**src/rtl/fetch_unit.sv**
```systemverilog
// Instruction-fetch front end: owns the PC, drives the combinational instruction
// memory, buffers fetched words in a small FIFO toward decode, and resolves redirects.
module fetch_unit #(
   parameter int unsigned       ADDR_W   = 32,
   parameter int unsigned       DEPTH    = 4,
   parameter logic [ADDR_W-1:0] RESET_PC = {ADDR_W{1'b0}}
) (
   input  logic              clk,
   input  logic              rst,
   output logic [ADDR_W-1:0] imem_addr,
   output logic              imem_en,
   input  logic [31:0]       imem_rdata,
   output logic              dec_valid,
   output logic [31:0]       dec_instr,
   output logic [ADDR_W-1:0] dec_pc4,
   input  logic              dec_ready,
   input  logic              redir_valid,
   input  logic [1:0]        redir_kind,
   input  logic [ADDR_W-1:0] redir_pc4,
   input  logic [15:0]       redir_imm,
   input  logic [25:0]       redir_idx,
   input  logic [ADDR_W-1:0] redir_reg,
   output logic [15:0]       redir_count
);

   localparam int unsigned       PTR_W    = $clog2(DEPTH);
   localparam int unsigned       CNT_W    = PTR_W + 1;
   localparam logic [ADDR_W-1:0] PC_STEP  = ADDR_W'(3'd4);
   localparam logic [ADDR_W-1:0] WORD_MSK = ~ADDR_W'(2'd3);
   localparam logic [CNT_W-1:0]  FULL_CNT = CNT_W'(DEPTH);

   logic [ADDR_W-1:0] pc_r;
   logic [PTR_W-1:0]  wr_ptr_r;
   logic [PTR_W-1:0]  rd_ptr_r;
   logic [CNT_W-1:0]  count_r;
   logic [15:0]       redir_count_r;
   logic [31:0]       instr_mem_r [DEPTH];
   logic [ADDR_W-1:0] pc4_mem_r   [DEPTH];

   logic              redir_accept_s;
   logic              pop_s;
   logic              fetch_s;
   logic [ADDR_W-1:0] pc_plus4_s;
   logic [ADDR_W-1:0] target_s;

   // Handshake decode: a redirect or reset suppresses fetching; a full FIFO fetches only if it is draining.
   always_comb begin
      redir_accept_s = redir_valid && (redir_kind != 2'd3) && !rst;
      pop_s          = (count_r != {CNT_W{1'b0}}) && dec_ready;
      fetch_s        = !rst && !redir_accept_s && ((count_r != FULL_CNT) || pop_s);
      pc_plus4_s     = pc_r + PC_STEP;
   end

   // Redirect target selection; the reserved kind never reaches the PC because it is not accepted.
   always_comb begin
      target_s = pc_r;
      case (redir_kind)
         2'd0:    target_s = redir_pc4 + {{(ADDR_W-18){redir_imm[15]}}, redir_imm, 2'b00};
         2'd1:    target_s = {redir_pc4[ADDR_W-1:28], redir_idx, 2'b00};
         2'd2:    target_s = redir_reg & WORD_MSK;
         default: target_s = pc_r;
      endcase
   end

   // PC, FIFO pointers/occupancy and the redirect counter; a redirect flushes and discards any pop.
   always_ff @(posedge clk) begin
      if (rst) begin
         pc_r          <= RESET_PC;
         wr_ptr_r      <= {PTR_W{1'b0}};
         rd_ptr_r      <= {PTR_W{1'b0}};
         count_r       <= {CNT_W{1'b0}};
         redir_count_r <= 16'd0;
      end else if (redir_accept_s) begin
         pc_r     <= target_s;
         wr_ptr_r <= {PTR_W{1'b0}};
         rd_ptr_r <= {PTR_W{1'b0}};
         count_r  <= {CNT_W{1'b0}};
         if (redir_count_r != 16'hFFFF) begin
            redir_count_r <= redir_count_r + 16'd1;
         end
      end else begin
         if (fetch_s) begin
            pc_r     <= pc_plus4_s;
            wr_ptr_r <= wr_ptr_r + PTR_W'(1'b1);
         end
         if (pop_s) begin
            rd_ptr_r <= rd_ptr_r + PTR_W'(1'b1);
         end
         case ({fetch_s, pop_s})
            2'b10:   count_r <= count_r + CNT_W'(1'b1);
            2'b01:   count_r <= count_r - CNT_W'(1'b1);
            default: count_r <= count_r;
         endcase
      end
   end

   // FIFO storage: payload needs no reset since occupancy gates its visibility.
   always_ff @(posedge clk) begin
      if (fetch_s) begin
         instr_mem_r[wr_ptr_r] <= imem_rdata;
         pc4_mem_r[wr_ptr_r]   <= pc_plus4_s;
      end
   end

   assign imem_addr   = pc_r;
   assign imem_en     = fetch_s;
   assign dec_valid   = (count_r != {CNT_W{1'b0}});
   assign dec_instr   = instr_mem_r[rd_ptr_r];
   assign dec_pc4     = pc4_mem_r[rd_ptr_r];
   assign redir_count = redir_count_r;

endmodule
```
**config.mk**
```make
export PLATFORM = asap7
export DESIGN_NAME = fetch_unit
export DESIGN_NICKNAME = d
export VERILOG_FILES = /design/src/rtl/fetch_unit.sv
export SDC_FILE = /design/constraint.sdc
export NUM_CORES = 1
export LEC_CHECK = 0
export ABC_AREA = 1
export BUFFER_PORTS_ARGS = -buffer_cell BUFx3_ASAP7_75t_R
export CAP_MARGIN = 5
export CORE_MARGIN = 1
export CORE_UTILIZATION = 53
export CORNER = WC
export DETAILED_ROUTE_END_ITERATION = 12
export GPL_ROUTABILITY_DRIVEN = 1
export PLACE_DENSITY = 0.82
export SLEW_MARGIN = 20
export SYNTH_ARGS = -nofsm -noshare
export SYNTH_HDL_FRONTEND = slang
export SYNTH_SLANG_ARGS = --single-unit
```
**constraint.sdc**
```tcl
# times in ps, capacitances in fF
create_clock -name clk -period 418 [get_ports clk]
set_clock_uncertainty 5 [all_clocks]
set_input_delay 20.9 -clock clk [delete_from_list [all_inputs] [get_ports clk]]
set_output_delay 20.9 -clock clk [all_outputs]
set_load 1 [all_outputs]
```
==> results of run 1 <==
==> cells in the mapped netlist, drive strengths merged <==
master	count	area [sq um]
OR3	59	5.161
AOI211	7	1.225
AO22	5	0.6561
AO32	3	0.3499
AO221	16	2.347
XNOR2	27	4.359
INV	171	7.815
NAND2	168	15.28
XOR2	43	6.911
AOI22	8	1.166
DFFHQN	313	91.27
FA	1	0.2041
OAI22	1	0.1458
NAND3	18	3.018
OA211	6	0.6998
NOR3	5	1.064
OR4	1	0.1021
AND4	4	0.4082
AO21	500	43.74
OAI21	124	14.46
OA21	27	2.756
AND2	51	4.753
BUF	129	10.70
AOI21	98	11.43
NOR2	293	26.33
OR2	4	0.3499
MAJ	1	0.1312
AND3	25	2.202
AOI221	8	1.633
==> through the flow <==
stage	power, mW	setup slack, ps	instance area [sq um]
finish	2.120	-79.16	352.4
global route	2.167	-88.67	352.4
CTS	2.089	-67.95	350.1
detailed placement	1.549	-39.77	299.5
global placement	1.539	-35.68	299.5
floorplan	1.393	-47.11	265.9
==> worst max path at each step <==
stage	slack, ps	from	endpoint
2_1_floorplan	-47	imem_addr[3]	pc4_mem_r[0][13]
3_3_place_gp	-36	redir_imm[15]	imem_addr[30]
3_5_place_dp	-40	redir_imm[15]	imem_addr[30]
4_1_cts	-68	register	dec_pc4[4]
5_1_grt	-89	register	dec_instr[17]
6_report	-79	register	dec_instr[17]
==> worst reg2reg max path, stage by stage (launching register included) <==
cell	delay, ps
DFFHQNx1	87
AND2x4	41
INVx2	9
OR3x1	30
AND2x4	42
NAND2x2	23
BUFx6f	33
NOR2x2	53
BUFx6f	50
INVx6	15
OR3x1	50
OAI21x1	14
==> power by group through the flow <==
stage	Combinational, mW	Clock (mW)	Sequential, mW
global route	0.681	0.496	0.990
floorplan	0.411	0	0.982
finish	0.656	0.480	0.984
detailed placement	0.561	0	0.988
global placement	0.553	0	0.985
CTS	0.636	0.475	0.978
==> sequential cells by signal, indices dropped and copies added (netlist names), named ones only <==
register,count
wr_ptr_r,2
redir_count,16
instr_mem_r,128
pc4_mem_r,128
imem_addr,32
rd_ptr_r,2
count_r,3
==> layout make-up <==
type	instances	area share, %
multi-input cells	1504	45.24
flip-flops and latches	313	25.91
repair buffers	819	23.14
inverters	171	2.383
clock buffers	25	1.713
well taps	162	1.340
clock inverters	5	0.1365
repair inverters	5	0.1365
==> layer usage <==
metal / up-vias / track usage (%)
M6: 0 / 0.1264
M2: 12130 / 32.34
M1: 8481 / -
M5: 0 / 2.618
M7: - / 0.01913
M4: 182 / 3.925
M3: 1840 / 33.38
==> repair_timing <==
item / CTS / global route
endpoints found under the hold margin: 167 / 0
hold buffers: 223 / 0
setup buffers: 48 / 10
gates resized for setup: 387 / 38
pin swaps: 41 / 25
gates cloned: 42 / 4
setup endpoints to repair: 358 / 366
==> cells by family after synthesis <==
logic type      synth area share, %
compound gates                30.92
xor+xnor                      4.324
fa+ha+maj                    0.1286
flops                         35.01
simple gates                  22.51
buf+inv                       7.103
==> flow_metrics.py, run 1 <==
metrics = {
    "outcome": {
        "status": "finished, violations left",
        "violations": "setup timing",
    },
    "hold_path": {
        "hold_path_end": "imem_addr[10]",
        "hold_depth": 6,
        "worstHoldStart": "redir_reg[10]",
        "hp-class": "in2reg",
    },
    "floorplan": {
        "die_w_um": 24.18,
        "core_sq_um": 484.2,
        "die_y_um": 24.18,
        "start_util_pct": 53.84,
        "rows": 81,
        "io_pins": 258,
        "die-area_sq_um": 584.5,
    },
    "layout": {
        "syn2layout_area_growth_pct": 35.20,
        "most-common-layout-cells": "AO21x1 (499), BUFx2 (400), DFFHQNx1 (311), BUFx3 (285), NOR2x1 (160)",
        "num-nets-final": 2976,
        "drive_above_1_share_pct": 42.26,
        "multi_input_area_sq_um": 159.4,
        "seq_area_sq_um": 91.33,
        "stdcell_count": 3004,
        "final_common_cell": "AO21x1",
        "final_util_pct": 72.79,
        "n_antenna_cell": 0,
        "fill_cells": 1886,
    },
    "setup_path": {
        "worst-path-stages": 7,
        "crit_path_end_kind": "primary output",
        "critPathKind": "reg2out",
        "path_common_cell": "AO21x1",
        "cp_max_fo": 15,
        "arrival_ps": 471,
        "required_ps": 392,
        "cp_slowest_stage_delay_ps": 114,
        "critPathSlowestCell": "DFFHQNx3",
        "reg2reg_to": "pc4_mem_r[0][25]",
        "path_buf_inv": 4,
        "timing.rr.start": "count_r[0]",
        "rrSetupSlack_ps": -64,
        "start_kind": "register",
        "path_delay_family": "buffers and inverters",
        "path_cells": "BUFx12f -> INVx8 -> BUFx6f -> AO21x1 -> AO21x1 -> NAND2x1 -> BUFx3",
        "rr_worst_depth": 11,
    },
    "synthesis": {
        "netlist_area_sq_um": 260.7,
        "synthDistinctLibCells": 47,
        "yosys_warnings": 1,
        "synth.avg_cell_area_sq_um": 0.1232,
        "syn_inst": 2116,
        "synth-seq-cells": 313,
        "syn_nets": 2261,
        "ys_seq_area_share_pct": 35.01,
    },
    "timing": {
        "hold_violations": 0,
        "fmax_mhz": 2011,
        "setup_slack_ps": -79.16,
        "finalSetupViolCount": 359,
        "rsz0062_at_grt": "yes",
        "fin_setup_tns_ps": -13930,
        "slew_headroom_pct": 36.25,
        "period_share_pct": 118.9,
        "fin_crit_ps": 497.2,
        "worst_pin_slew_ps": 204.0,
        "maxSlewViolCount": 0,
        "holdWs_ps": 3.536,
    },
    "drt": {
        "postRouteAntennaNets": 0,
        "wire_per_inst_um": 2.509,
        "wl_m4_um": 1046,
        "vias_per_cell": 7.535,
        "wl_m2_um": 2376,
        "drcViolationCount": 0,
        "wl_m3_um": 3926,
        "topRoutingLayerUsed": "M5",
        "drtPass1Iterations": 4,
        "vias": 22640,
        "drt_wl_total_um": 7537,
        "drt-initial-drc-count": 475,
    },
    "global_routing": {
        "overflow": 0,
        "grt_pass1_vias": 21210,
        "grt_use_total_pct": 15.00,
        "grt_max_degree": 35,
        "grt_first_pass_wirelength_um": 11330,
    },
    "placed_design": {
        "portBuffers": 255,
        "dp_hpwl_um": 4671,
        "gp_congestion": 0.6000,
        "placed_cells": 2654,
    },
    "power_and_ir_drop": {
        "pwr-share-seq_pct": 46.4,
        "intPower_mw": 1.491,
        "p_leak_nw": 5153,
        "power_frac_clock_pct": 22.6,
        "power_frac_comb_pct": 30.9,
        "ir_drop_uv": 4149,
        "netSwitchingPower_uw": 623.9,
        "switching_share_pct": 29.43,
        "power.density_mw_per_mm2": 6016,
    },
    "clocking": {
        "clk_latency_ps": 127,
        "cts-root-buf": "BUFx8",
        "path_clk_slew_ps": 24,
        "cts_tree": "built",
        "clock_path_buffers": 3,
        "cts_max_level": 1,
        "cts_made_buffers": 17,
        "cts.sinks": 313,
    },
    "job": {
        "cap_violations": 0,
    },
}
Note: power is estimated with default switching activity, not from simulation.
==> inputs of run 2 (changes only) <==
- clock period: 418 -> 428 ps (I/O delays scaled with it)
==> run 2 against run 1 <==
The run still ends with setup timing unresolved. Clock-buffer cell count unchanged. Hold slack improved by 1.3 ps. Final cell count decreased by 1.3%. Utilization decreased by 1.5 points. Sequential power decreased by 3.2%. Total power increased by 1.4%. Die area unchanged. Register-to-register slack got worse by 5 ps. Sequential share of layout area increased by 0.55 points. Sequential cell count unchanged. Final area decreased by 2.1%. Largest power group unchanged.
==> flow_metrics.py, run 2 (synthesized netlist as in run 1, its figures left out) <==
metrics = {
    "outcome": {
        "status": "finished, violations left",
        "violations": "setup timing",
    },
    "setup_path": {
        "required_ps": 525,
        "critPathSlowestCell": "DFFHQNx1",
        "path_delay_family": "simple AND/OR/NAND/NOR gates",
        "setup.worst_path.start": "count_r[0]",
        "cp_max_fo": 7,
        "path_cells": "AND2x4 -> INVx2 -> OR3x1 -> AND2x4 -> BUFx6f -> NAND2x2 -> NOR2x2 -> BUFx6f -> BUFx12f -> NOR2x2 -> AO21x1",
        "cp_slowest_stage_delay_ps": 86,
        "crit_path_end_kind": "register",
        "timing.rr.start": "count_r[0]",
        "arrival_ps": 594,
        "start_kind": "register",
        "critPathKind": "reg2reg",
        "path_buf_inv": 4,
    },
    "timing": {
        "slew_headroom_pct": 50.86,
        "setup_slack_ps": -68.63,
        "fmax_mhz": 2014,
        "period_share_pct": 116.0,
        "fin_setup_tns_ps": -16293,
        "finalSetupViolCount": 359,
        "worst_pin_slew_ps": 157.2,
        "maxSlewViolCount": 0,
        "hold_violations": 0,
        "fin_crit_ps": 496.6,
        "rsz0062_at_grt": "yes",
    },
    "drt": {
        "drtPass1Iterations": 4,
        "drcViolationCount": 0,
        "vias_per_cell": 7.395,
        "wire_per_inst_um": 2.401,
        "drt-initial-drc-count": 454,
        "wl_m2_um": 2245,
        "vias": 21930,
        "wl_m3_um": 3737,
        "postRouteAntennaNets": 0,
        "wl_m4_um": 956,
        "drt_wl_total_um": 7120,
    },
    "clocking": {
        "clk_latency_ps": 127,
        "cts-root-buf": "BUFx8",
        "cts.sinks": 313,
        "clock_path_buffers": 3,
        "path_clk_slew_ps": 27,
        "cts_made_buffers": 18,
        "cts_max_level": 1,
        "cts_tree": "built",
    },
    "layout": {
        "num-nets-final": 2936,
        "drive_above_1_share_pct": 39.07,
        "final_common_cell": "AO21x1",
        "n_antenna_cell": 0,
        "most-common-layout-cells": "AO21x1 (499), BUFx2 (379), DFFHQNx1 (311), BUFx3 (281), NOR2x1 (225)",
        "syn2layout_area_growth_pct": 32.37,
        "final_util_pct": 71.26,
        "fill_cells": 1986,
    },
    "floorplan": {
        "io_pins": 258,
        "die_w_um": 24.18,
        "core_sq_um": 484.2,
        "start_util_pct": 53.84,
        "die_y_um": 24.18,
        "die-area_sq_um": 584.5,
        "rows": 81,
    },
    "power_and_ir_drop": {
        "ir_drop_uv": 3918,
        "power.density_mw_per_mm2": 6231,
        "p_leak_nw": 4901,
        "p_total_mw": 2.150,
    },
    "hold_path": {
        "worstHoldStart": "redir_pc4[1]",
        "hp-class": "in2reg",
    },
    "global_routing": {
        "overflow": 0,
        "grt_use_total_pct": 13.61,
        "grt_first_pass_wirelength_um": 10420,
        "grt_max_degree": 41,
        "grt_pass1_vias": 20170,
    },
    "placed_design": {
        "dp_hpwl_um": 4592,
        "portBuffers": 255,
        "gp_congestion": 0.6014,
    },
    "job": {
        "cap_violations": 0,
    },
}
## run 2: layout make-up
cell class	count	area (sq um)	share of cell area (%)
inverters	171	8.179	2.370
clock buffers	25	8.048	2.332
multi-input cells	1505	156.1	45.25
clock inverters	7	1.356	0.3930
flip-flops and latches	313	91.33	26.47
repair inverters	3	0.2770	0.08028
repair buffers	779	75.01	21.74
well taps	162	4.724	1.369
## run 2: worst min-delay path, stage by stage
cell and delay (ps):
BUFx2 24, BUFx3 25, BUFx2 26, AO32x1 32, BUFx2 27
## run 2: worst paths after layout
kind	to	slack (ps)	cells after the start
worst min-delay path	imem_addr[1]	5	5
worst max-delay path	instr_mem_r[0][14]	-69	11
worst max register to register	instr_mem_r[0][14]	-69	11
worst min register to register	pc4_mem_r[3][25]	70	1
## run 2: timing repair
action	in CTS	in global routing
setup buffers	28	25
endpoints found under the setup margin	289	358
gates resized for setup	154	177
hold endpoints to repair	165	0
pin swaps	61	37
gates cloned	26	19
hold buffers	225	0
## run 2: metrics by stage
step | instances | area [sq um] | hold WS (ps) | worst slack (ps)
6_report | 2965 | 345.1 | 4.817 | -68.63
5_1_grt | 2965 | 345.1 | 1.468 | -81.19
4_1_cts | 2926 | 333.1 | 0.6765 | -63.06
3_5_place_dp | 2615 | 295.9 | 50.87 | -48.61
3_3_place_gp | 2615 | 295.9 | 49.35 | -39.91
2_1_floorplan | 2116 | 265.0 | 29.12 | -37.11
## run 2: report_power, final
part / switching (mW) / internal [mW]
logic: 0.275 / 0.340
clock network: 0.251 / 0.328
registers: 0.0823 / 0.870
## run 2: metal layers
layer | global-route usage [%] | vias up | part of all wire, %
M5 | 2.280 | 0 | 2.5
M3 | 30.35 | 1622 | 52
M2 | 29.59 | 11730 | 32
M4 | 3.429 | 168 | 13
M7 | 0 | - | 0
M1 | - | 8404 | -
M6 | 0 | 0 | 0
